$ cat src/rtl/fft_sdf_sequencer.sv
// Control sequencer for a radix-2 single-path delay-feedback FFT pipeline: sample indexing,
// shared stage enable, per-stage butterfly/bypass and twiddle addressing, output framing, flush drain.
//
// state | meaning
// IDLE  | waiting for a frame start; pipeline frozen
// FILL  | first frame entering; pipe not yet producing valid output
// RUN   | steady state; every accepted sample yields one output sample
// DRAIN | zero-fill for FFT_N-1 cycles to push the last frame out
module fft_sdf_sequencer #(
    parameter int FFT_N = 1024,
    parameter int LOG2N = 10
) (
    input  logic                 clk,
    input  logic                 rst_n,
    input  logic                 in_valid,
    input  logic                 in_sop,
    input  logic                 flush,
    output logic                 enable,
    output logic [LOG2N-1:0]     ctrl,
    output logic [16*LOG2N-1:0]  address,
    output logic                 zero_fill,
    output logic                 out_valid,
    output logic                 out_sop,
    output logic                 sop_err,
    output logic                 busy
);

    typedef enum logic [1:0] {IDLE, FILL, RUN, DRAIN} state_t;

    localparam logic [LOG2N-1:0] LAST     = LOG2N'(FFT_N - 1);
    localparam logic [LOG2N-1:0] PRE_LAST = LOG2N'(FFT_N - 2);
    localparam logic [LOG2N-1:0] ONE      = LOG2N'(1);

    state_t                state, state_n;
    logic [LOG2N-1:0]      cnt, cnt_n;
    logic [LOG2N-1:0]      pcnt, pcnt_n;
    logic [LOG2N-1:0]      idx;
    logic                  flush_pend, flush_pend_n;
    logic                  pend_eff;
    logic                  accept;
    logic                  restart;
    logic                  enable_n;
    logic                  zero_fill_n;
    logic                  out_valid_n;
    logic                  out_sop_n;
    logic                  sop_err_n;
    logic                  busy_n;
    logic [LOG2N-1:0]      ctrl_s, ctrl_n;
    logic [16*LOG2N-1:0]   addr_s, address_n;

    // A frame start restarts indexing from IDLE, or anywhere in FILL/RUN when it arrives off-boundary.
    assign restart = in_valid && in_sop &&
                     ((state == IDLE) || (((state == FILL) || (state == RUN)) && (cnt != '0)));
    assign idx      = restart ? '0 : cnt;
    assign pend_eff = flush_pend | flush;

    for (genvar s = 0; s < LOG2N; s++) begin : g_stage
        localparam logic [LOG2N-1:0] DS    = LOG2N'(FFT_N - (FFT_N >> s));
        localparam logic [LOG2N-1:0] LMASK = LOG2N'((FFT_N >> (s + 1)) - 1);
        logic [LOG2N-1:0] cnt_s;
        assign cnt_s                = idx - DS;
        assign ctrl_s[s]            = cnt_s[LOG2N-1-s];
        assign addr_s[16*s +: 16]   = 16'((cnt_s & LMASK) << s);
    end

    always_comb begin
        state_n      = state;
        cnt_n        = cnt;
        pcnt_n       = pcnt;
        flush_pend_n = flush_pend;
        accept       = 1'b0;
        out_valid_n  = 1'b0;
        zero_fill_n  = 1'b0;
        sop_err_n    = 1'b0;
        case (state)
            IDLE: begin
                if (restart) begin
                    accept  = 1'b1;
                    state_n = FILL;
                end
            end
            FILL: begin
                flush_pend_n = pend_eff;
                if (in_valid) begin
                    accept = 1'b1;
                    if (restart) begin
                        sop_err_n = 1'b1;
                    end else if (pcnt == PRE_LAST) begin
                        state_n = RUN;
                    end
                end
            end
            RUN: begin
                flush_pend_n = pend_eff;
                if (in_valid) begin
                    accept = 1'b1;
                    if (restart) begin
                        sop_err_n = 1'b1;
                        state_n   = FILL;
                    end else begin
                        out_valid_n = 1'b1;
                        if ((cnt == LAST) && pend_eff) begin
                            state_n = DRAIN;
                        end
                    end
                end
            end
            DRAIN: begin
                accept      = 1'b1;
                out_valid_n = 1'b1;
                zero_fill_n = 1'b1;
                if (cnt == PRE_LAST) begin
                    state_n      = IDLE;
                    flush_pend_n = 1'b0;
                end
            end
            default: state_n = IDLE;
        endcase

        if (accept) begin
            cnt_n = idx + ONE;
        end
        if (restart) begin
            pcnt_n = ONE;
        end else if (accept && (state == FILL)) begin
            pcnt_n = pcnt + ONE;
        end

        enable_n  = accept;
        out_sop_n = out_valid_n && (idx == LAST);
        busy_n    = (state_n != IDLE);
        ctrl_n    = accept ? ctrl_s : ctrl;
        address_n = accept ? addr_s : address;
    end

    always_ff @(posedge clk) begin
        if (!rst_n) begin
            state      <= IDLE;
            cnt        <= '0;
            pcnt       <= '0;
            flush_pend <= 1'b0;
            enable     <= 1'b0;
            ctrl       <= '0;
            address    <= '0;
            zero_fill  <= 1'b0;
            out_valid  <= 1'b0;
            out_sop    <= 1'b0;
            sop_err    <= 1'b0;
            busy       <= 1'b0;
        end else begin
            state      <= state_n;
            cnt        <= cnt_n;
            pcnt       <= pcnt_n;
            flush_pend <= flush_pend_n;
            enable     <= enable_n;
            ctrl       <= ctrl_n;
            address    <= address_n;
            zero_fill  <= zero_fill_n;
            out_valid  <= out_valid_n;
            out_sop    <= out_sop_n;
            sop_err    <= sop_err_n;
            busy       <= busy_n;
        end
    end

endmodule

$ cat config.mk
export PLATFORM = asap7
export DESIGN_NAME = fft_sdf_sequencer
export DESIGN_NICKNAME = d
export VERILOG_FILES = /design/src/rtl/fft_sdf_sequencer.sv
export SDC_FILE = /design/constraint.sdc
export NUM_CORES = 1
export LEC_CHECK = 0
export BUFFER_PORTS_ARGS = -buffer_cell BUFx2_ASAP7_75t_R
export CAP_MARGIN = 20
export CORE_MARGIN = 1
export CORE_UTILIZATION = 45
export CORNER = WC
export CTS_CLUSTER_SIZE = 14
export DETAILED_ROUTE_END_ITERATION = 6
export GPL_ROUTABILITY_DRIVEN = 0
export PLACE_DENSITY = 0.9
export SLEW_MARGIN = 10
export SYNTH_ARGS = -nofsm -noshare
export SYNTH_HDL_FRONTEND = slang
export SYNTH_SLANG_ARGS = --single-unit
$ cat constraint.sdc
# times in ps, capacitances in fF
create_clock -name clk -period 1280 [get_ports clk]
set_input_delay 128 -clock clk [delete_from_list [all_inputs] [get_ports clk]]
set_output_delay 128 -clock clk [all_outputs]
set_load 3 [all_outputs]
======== Yosys cells after proc, flatten, opt, wreduce, memory -nomap -nowiden ========
Index checks and enable logic that the tools add are counted.
storage, ports and cells
  output and inout bits ................... 176
  bits in registers ....................... 84
  word-level logic and storage cells ...... 72
cells by class
  bitwise gates (word level) .............. 2
  $add $sub $neg .......................... 11
  reduce and logical (&&, ||, !) cells .... 17
  eq/ne operators ......................... 8
  mux-type cells .......................... 21
operator list
  cell                                                                 count
  10-bit == test (second input constant)                               4
  10-bit by 1-bit adder with 10-bit output (second input constant)     2
  2-bit 2-to-1 mux                                                     8
  10-bit 2-to-1 mux                                                    1
  10-bit nonzero test                                                  1
  9-bit by 1-bit subtractor with 9-bit output (second input constant)  1
  1-bit 2-to-1 mux                                                     8
  2-bit case mux with 4 select lines                                   1
  8-bit by 1-bit subtractor with 8-bit output (second input constant)  1
  7-bit by 1-bit subtractor with 7-bit output (second input constant)  1
  1-bit logical AND                                                    6
  2-bit nonzero test                                                   3
  6-bit by 1-bit subtractor with 6-bit output (second input constant)  1
  5-bit by 1-bit subtractor with 5-bit output (second input constant)  1
  2-bit == test (second input constant)                                2
  1-bit case mux with 2 select lines                                   2
  2-bit OR reduction                                                   2
  4-bit by 1-bit subtractor with 4-bit output (second input constant)  1
  1-bit case mux with 3 select lines                                   1
  3-bit AND reduction                                                  1
  3-bit by 1-bit subtractor with 3-bit output (second input constant)  1
  2-bit by 1-bit == test with 1-bit output (second input constant)     1
  2-bit zero test                                                      1
  1-bit logical OR                                                     2
  6 further kinds                                                      6

======== Logic depth before layout (Yosys ltp) ========
Gate-level depths: netlist (run 1).
  depth after elaboration ................. 10
  mapped depth ............................ 10
  depth with buffers taken out ............ 6

======== Worst setup path before layout (run 1) ========
OpenSTA, ideal clock, no wires.
  path kind ............................... input to register
  from .................................... in in_valid
  to ...................................... reg pcnt[7]
  required time ........................... 1250.5 ps
  library setup time ...................... 29.5 ps
  arrival time ............................ 463.8 ps
  stages on the path ...................... 7
  path slack .............................. 786.6 ps
  path through ............................ BUFx4f INVx1 OR5x1 OR3x1 OR4x1 NAND2x1 AND3x1
on the way
  word-level cells in the longest chain between the ends .. 5
  elaborated cells on any way between the ends .. 7
ends and longest elaborated chain
  what                                line  source
  from (decl)                         15    input logic in_valid,
  1-bit logical AND (2 in series)     52    assign restart = in_valid && in_sop &&
  1-bit 2-to-1 mux                    77    if (restart) begin
  1-bit case mux with 3 select lines  75    case (state)
  1-bit logical AND                   125   end else if (accept && (state == FILL)) begin
  to (signal assigned)                153   pcnt <= pcnt_n;
  to (decl)                           36    logic [LOG2N-1:0] pcnt, pcnt_n;
Parallel ways exist; a longest one is shown, timed or not.
A chain may end at the register's enable or synchronous reset.

======== Worst setup path in the final report (run 1) ========
  from .................................... reg state[1]
  to ...................................... reg pcnt[7]
on the way
  word-level cells in the longest chain between the ends .. 8
  elaborated cells on any way between the ends .. 13
ends and longest elaborated chain
  what                                                                       line         source
  from (decl)                                                                34           state_t state, state_n;
  from (signal assigned)                                                     151          state <= state_n;
  2-bit by 1-bit == test with 1-bit output or 2-bit == test (tied branches)  53, 75, 125
  1-bit logical OR                                                           53           ((state == IDLE) || (((state == FILL) || (state == RUN)) && (cnt != '0)));
  1-bit logical AND                                                          53
  1-bit logical OR                                                           53
  1-bit logical AND                                                          52
  1-bit 2-to-1 mux                                                           77
  1-bit case mux with 3 select lines                                         75
  1-bit logical AND                                                          125
Parallel ways exist; a longest one is shown, timed or not.

==> results list, run 1 <==
- Instance count of the mapped netlist: 356
- Root buf cell: BUFx2
- The sequential cells in the finished layout cover a total of 11.37 µm².
* Highest-count cells in the layout ignoring fill and taps: TIELOx1, BUFx2, DFFHQNx1
- The largest single stage delay on the critical path is 137 ps.
- 0 antenna diodes ended up in the layout.
- WL M3: between 200 and 300 µm
* Cell-by-cell listing of the critical path: INVx2, OR5x1, OR3x1, OR4x1, NAND2x1, AND3x1
* Detailed Route Iter0 Violations: between 40 and 50
* M4 GRT Util: 4.132%
- After synthesis, the mean cell area works out to 0.1073 µm².
- Counting instances, the worst hold path has a depth of 1.
* Total negative slack for setup checks: 0 ps
* RSZ-0062 raised after global routing: no
- For this run, the number of Yosys warnings is 1.
- Gates resized during post-CTS repair numbered 0.
- Total number of vias: 2344
* M4 Wirelength: ~120 µm
- Counting cells, the worst reg-to-reg path comes to 6.
- Clock-pin slew was measured on the worst setup and hold paths at approximately 52 ps.
- For the worst-skew pair, the clock arrives at the later sink with an insertion delay of between 70 and 80 ps.
- Summing all multi-input logic gate instances after layout gives around 13 µm².
- Once the floorplan was initialized, standard cells occupied ~47% of the core.
* Post-route DRC violation count: 0
- The tool flagged a number of max-cap violations equal to 0.
* Category of the critical setup timing path: register to register
* Count of unique library cells instantiated by Yosys: 38
- Most common cell after layout, fill and taps aside: TIELOx1
- Largest delay share family, worst path: simple AND/OR/NAND/NOR gates
- In the global route stage, M3 resource usage came out at between 9 and 10%.
- The number of pins with negative max-slew slack in the final report came to 0.
- Status: finished, final reports clean
- Number of buffers inserted for hold repair after clock tree synthesis: 0
- Core box area: 81.79 µm²
- In this run the tool buffered the top-level ports with 65 buffer cells.
* Largest driver fanout on the critical path: 9
* Post-DR wirelength/cell: ~1.5 µm
- In the routed layout, each cell is associated on average with a via count of ~5.4.
- Minimum period implied by the final worst setup slack: about 510 ps
- Remaining global-route overflow: 0
- The worst hold path begins at ctrl[5]$_SDFFE_PN0P_.
* Filler instances: roughly 440
- The number of hold-slack violations in the final timing report is 0.
- Aggregate global-route resource usage: just under 6%
* Fin Clk Skew: approximately 7.6 ps
- Drt first pass iters: 3
- Largest net degree at the start of global routing: 18
- Counting tap cells, the placed design contains a total of between 400 and 500 instances.
* CP Depth: 6
* Setup-failing EPs final: 0
- In this run the most used layer during global routing was M2.
- Together, buffers and inverters on the worst path number 1.
- The number of clock buffers added by TritonCTS is 5.
- Global-route wire length before repair: about 960 µm
- Dividing total power by cell area gives a power density of 1486 nW/µm².
- Slowest cell on crit path: DFFHQNx1
- P_leak: between 400 and 500 nW
- Maximum operating frequency: between 1500 and 2000 MHz
- Total wirelength of the detailed-routed design: around 640 µm
- Final period utilization: just under 40%
- Max-Slew Margin vs Limit: 57.57%
- Source of the worst register-to-register timing path: state[1]$_SDFF_PN0_
* Clock tree from TritonCTS: built
- HPWL reported at the end of detailed placement: 544.9 µm
- The endpoint identified for the worst register-to-register timing path is pcnt[7]$_SDFFE_PP0P_.
- STA puts the critical path data required time at around 1300 ps.
- The floorplan has 33 rows.
* Fraction of layout instances using a drive strength above 1: a little under a third
- Crit path launch type: register
* M2 wire length: ~180 µm
- Number of buffers on the longest clock path: 2
* Final instance area: approximately 38 µm²
- Cells fill between 40% and 50% of the core in the end.
* Overall die width: ~11 µm
* # H-tree levels: 2
- Synthesis inferred 39 register bits.
- Type of the most critical hold path: register to register
* Die Ht: 11.21 µm
* R2r setup slk: 773 ps
- Die ar.: 125.7 µm²
- Final cell count without fillers: 437
- The final layout contains between 300 and 400 nets.
- Residual antenna-violating net count after detailed routing: 0
- The path with the worst hold slack has its endpoint at ctrl[5]$_SDFFE_PN0P_.
- Number of top-level design ports: 181
* WP data arrival: 564 ps
- Mapped cell area: 38.19 µm²
- Post-CTS setup buffer count: 0
* Worst VDD drop: between 0.4 and 0.5 mV
- In the global route stage, M2 resource usage came out at 10.09%.
- From synthesis to final layout, the design area changed by -1.222%.
* Sequential cell area fraction in the yosys report: between 20% and 30%
* Worst Tran Pin Value: between 100 and 150 ps
* Vias in the first global route: 2301
* CTS Sinks: 39
* Capturing element type of the critical path: register
- Instance area after placement: 37.00 µm²
[cells by family after synthesis]
group                     after synthesis  share of synthesized area [%]
other                                   1                         0.1145
buffers and inverters                 198                          36.62
DFF                                    39                          29.78
xor gates and xnor gates                7                          2.940
AOI/OAI and AO/OA                      33                          10.61
and+or+nand+nor                        78                          19.93
[flip-flops by register name, summed over array words and instances, names as in the netlist]
register,cells
address,1
busy,1
cnt,10
ctrl,9
enable,1
flush_pend,1
out_sop,1
out_valid,1
pcnt,10
sop_err,1
state,2
zero_fill,1
[worst register-to-register path, stage delays in order (launching register included)]
cell      delay (ps)
DFFHQNx1         137
INVx2             44
OR5x1             97
OR3x1             77
OR4x1             74
NAND2x1           20
AND3x1            38
[report_power, final]
group	internal (mW)	total (mW)	switching (mW)
sequential	0.0288	0.0294	0.000476
clock	0.00686	0.0155	0.00867
combinational	0.00206	0.0112	0.00874
total	0.0377	0.0561	0.0179
[area by class of cell]
class,instances,area share [%]
clock buffers,8,1.894
inverters,26,3.054
multi-input cells,118,33.90
flip-flops and latches,39,30.15
well taps,66,5.102
tie cells,115,13.34
repair buffers,65,12.56
[synth_stat cells (all sizes together)]
library cell / instances / area share, %
BUF: 172 / 34
XOR2: 6 / 2.5
AO22: 1 / 0.34
OA21: 4 / 1.1
AO21: 4 / 0.92
OR3: 10 / 2.3
AND4: 3 / 0.84
NOR3: 1 / 0.42
AO32: 1 / 0.31
NOR2: 3 / 0.84
OAI22: 5 / 1.9
OA211: 4 / 1.2
AO33: 1 / 0.38
AND2: 12 / 2.9
AND5: 2 / 1.1
AOI21: 3 / 0.92
AO221: 1 / 0.38
OAI21: 7 / 2.1
INV: 26 / 3.0
DFFHQN: 39 / 30
TIELO: 1 / 0.11
OR2: 8 / 1.8
OR5: 3 / 0.92
XNOR2: 1 / 0.42
OA31: 1 / 0.57
OR4: 7 / 1.9
AND3: 16 / 3.7
AO222: 1 / 0.46
NAND2: 13 / 3.3
[worst max path at each step]
| stage | startpoint | end |
|---|---|---|
| after floorplan | in_valid | pcnt[7]$_SDFFE_PP0P_ |
| after global placement | in_valid | pcnt[7]$_SDFFE_PP0P_ |
| after detailed placement | in_valid | pcnt[7]$_SDFFE_PP0P_ |
| after CTS | state[1]$_SDFF_PN0_ | pcnt[7]$_SDFFE_PP0P_ |
| after global routing | state[1]$_SDFF_PN0_ | pcnt[7]$_SDFFE_PP0P_ |
| final | state[1]$_SDFF_PN0_ | pcnt[7]$_SDFFE_PP0P_ |
[through the flow]
stage          power (mW)  worst slack, ps  hold WS, ps
6_report          0.05607            772.9        77.39
5_1_grt           0.05777            755.9        81.28
4_1_cts           0.05595            771.4        78.21
3_5_place_dp      0.04151            750.5        78.75
3_3_place_gp      0.04142            760.3        78.81
2_1_floorplan     0.04599            786.6        75.51
[layer usage]
layer	vias to the layer above	part of all wire, %
M1	897	-
M2	1098	29
M3	242	39
M4	107	18
M5	0	14
M6	0	0
M7	-	0
(Power assumes the default switching activity.)
==> run 2, diff against run 1 <==
--- a/config.mk
+++ b/config.mk
@@ -8,12 +8,12 @@
 export BUFFER_PORTS_ARGS = -buffer_cell BUFx2_ASAP7_75t_R
 export CAP_MARGIN = 20
 export CORE_MARGIN = 1
-export CORE_UTILIZATION = 45
+export CORE_UTILIZATION = 41
 export CORNER = WC
 export CTS_CLUSTER_SIZE = 14
 export DETAILED_ROUTE_END_ITERATION = 6
 export GPL_ROUTABILITY_DRIVEN = 0
-export PLACE_DENSITY = 0.9
+export PLACE_DENSITY = 0.86
 export SLEW_MARGIN = 10
 export SYNTH_ARGS = -nofsm -noshare
 export SYNTH_HDL_FRONTEND = slang
==> constraint.sdc (replaced) <==
# times in ps, capacitances in fF
create_clock -name clk -period 445 [get_ports clk]
set_input_delay 44.5 -clock clk [delete_from_list [all_inputs] [get_ports clk]]
set_output_delay 44.5 -clock clk [all_outputs]
set_load 3 [all_outputs]
==> run 2 against run 1 <==
Net effect: total power rose to 3.5 times the previous value; sequential share of layout area decreased by 2.1 points; register-to-register slack worse by 760 ps; wire length rose by 7.9%; die area grew 8.0%; first-iteration DRC count is 34% higher; clock skew up 1.6 ps; hold slack worse by 66 ps; cell area increased by 7.3%; critical endpoint unchanged; largest power group unchanged.
==> results list, run 2 (same netlist as run 1, synthesis figures left out) <==
- Status: finished, final reports clean (unchanged).
- Worst-case setup slack after placement: 10.28 ps (was 750.5 ps)
- Mean number of vias per cell: 5.418 (was 5.364)
* Minimum period implied by the final worst setup slack: 436.9 ps (was 507.1 ps)
- Number of buffers on the longest clock path: 2 (unchanged)
* Number of standard-cell rows in the floorplan: 35 (was 33)
* Capturing element type of the critical path: register (unchanged)
* Highest-count cells in the layout ignoring fill and taps: TIELOx1, BUFx2, DFFHQNx1 (unchanged)
- The headroom to the max-slew limit was 67.17% (was 57.57%).
- Die ar.: 135.7 µm² (was 125.7 µm²)
- The kind of path behind the tightest hold check is input port to register (was register to register).
- The ratio of total power to cell area is 4870 nW/µm² (was 1486 nW/µm²).
* Effective utilization at floorplan: 42.04% (was 46.68%)
- The global-route usage over all layers was 5.904% (was 5.764%).
* Vias in the first global route: 2449 (was 2301)
- The count of max-cap constraint violations came to 0 (unchanged).
- Overall die width: 11.65 µm (was 11.21 µm)
* P_leak: 524.5 nW (was 466.8 nW)
* Worst Tran Pin Value: 105.1 ps (was 135.8 ps)
* Fin nets: 401 (was 375)
- The number of hold-slack violations in the final timing report is 0 (unchanged).
* Total wirelength of the detailed-routed design: 695 µm (was 644 µm)
- Num CTS Buffers: 5 (unchanged)
- The CTS root buffer was BUFx2 (unchanged).
- Final critical-path setup slack: 8.124 ps (was 772.9 ps)
* Final Power: 0.1972 mW (was 0.05607 mW)
- Total negative slack for setup checks: 0 ps (unchanged)
- The filler cell count is 432 (was 439).
- Required time at the endpoint of the critical path: 504 ps (was 1337 ps)
- Die Ht: 11.65 µm (was 11.21 µm)
* Number of I/O port buffers: 65 (unchanged)
* Crit path launch type: register (unchanged)
- The sum of net half-perimeters after detailed placement is 574.7 µm (was 544.9 µm).
- Category of the critical setup timing path: register to register (unchanged)
- The CTS clock-pin slew for the worst setup and hold paths is 58 ps (was 52 ps).
- Largest net degree at the start of global routing: 18 (unchanged)
- The worst IR drop on VDD was 1.898 mV (was 0.4678 mV).
* Global-route wire length before repair: 1.064 mm (was 959 µm)
- Largest driver fanout on the critical path: 7 (was 9)
- The depth of the CTS H-tree was 2 (unchanged).
- Maximum operating frequency: 2289 MHz (was 1972 MHz)
- The critical path data arrival time came to 496 ps (was 564 ps).
* Clock tree from TritonCTS: built (unchanged)
* Post-route DRC violation count: 0 (unchanged)
- The overall overflow remaining after global route came to 0 (unchanged).
* Drt first pass iters: 3 (unchanged)
- Core box area: 90.83 µm² (was 81.79 µm²)
- Relative area change from synthesis to final layout: 6.033% (was -1.222%)
- The footprint of the multi-input gates came to 12.79 µm² (unchanged).
- Final cell count without fillers: 467 (was 437)
- The number of primary I/O pins came to 181 (unchanged).
- Latest clock arrival within the worst-skew pair: 82 ps (was 78 ps)
* Number of placed instances with taps included: 454 (was 429)
- The fraction of layout instances using a drive strength above 1 is 36.02% (was 31.54%).
- Largest regs: cnt: 10 flops, pcnt: 10 flops, ctrl: 9 flops (unchanged)
- Final period utilization: 98.17% (was 39.62%)
- Most common cell after layout, fill and taps aside: TIELOx1 (unchanged)
- The number of inserted diodes is 0 (unchanged).
* Residual antenna-violating net count after detailed routing: 0 (unchanged)
* Detailed Route Iter0 Violations: 55 (was 41)
* Slew Viols, Final: 0 (unchanged)
- Area of all sequential standard cells: 11.37 µm² (unchanged)
* Total number of vias: 2530 (was 2344)
- Layout Utilization: 44.57% (was 46.11%)
- The setup skew after layout was 9.204 ps (was 7.646 ps).
* Post-DR wirelength/cell: 1.488 µm (was 1.474 µm)
- The clock net sink count was 39 (unchanged).
* Setup-failing EPs final: 0 (unchanged)
run 2: cell count changes in the layout (fill, tap and decap cells not counted), sizes merged:
cell	change
BUF	+26
run 2: cell type report:
| class | instances | share of cell area [%] |
|---|---|---|
| tap | 70 | 5.041 |
| clock buffer | 8 | 3.565 |
| sequential | 39 | 28.09 |
| timing repair buffer | 91 | 16.46 |
| tie | 115 | 12.42 |
| multi-input combinational | 118 | 31.58 |
| inverter | 26 | 2.845 |
run 2: layer usage:
layer  routed length (µm)  track usage, %  vias up
M1                      -               -      949
M2                    210           11.83     1218
M3                    284           10.03      260
M4                    117           3.547      103
M5                     82           4.071        0
M6                      0               0        0
M7                      0               0        -
run 2: critical path, stage by stage, from the launching register on:
cell and delay [ps]:
DFFHQNx1 94, BUFx2 36, INVx2 14, OR5x1 65, OR3x1 75, OR4x1 73
NAND2x1 20, AND3x1 37
run 2: through the flow:
step                      hold WS [ps]  cell area (µm²)
after floorplan                  49.71            43.17
final                            11.48            40.49
after detailed placement         77.46            38.67
after CTS                        10.60            40.11
after global placement           77.47            38.67
after global routing             8.406            40.49
run 2: where the power goes:
group	switching (mW)	internal, mW	total, mW	leakage (nW)
Clock	0.0282	0.0516	0.0799	28.8
Sequential	0.000959	0.0829	0.0840	99.2
Combinational	0.0260	0.00691	0.0334	397
Total	0.0552	0.141	0.197	524
run 2: path summary, 6_finish.rpt:
path	to	cells after the start	from	slack [ps]
worst max-delay path	pcnt[7]$_SDFFE_PP0P_	7	state[1]$_SDFF_PN0_	8
worst min-delay path	flush_pend$_SDFFE_PN0P_	3	flush	11
worst max register to register	pcnt[7]$_SDFFE_PP0P_	7	state[1]$_SDFF_PN0_	8
worst min register to register	ctrl[5]$_SDFFE_PN0P_	1	ctrl[5]$_SDFFE_PN0P_	75
run 2: timing repair:
action | 4_1_cts | 5_1_grt
resized for setup | 0 | 1
setup buffers | 0 | 5
setup endpoints to repair | 0 | 8
hold buffers | 0 | 0
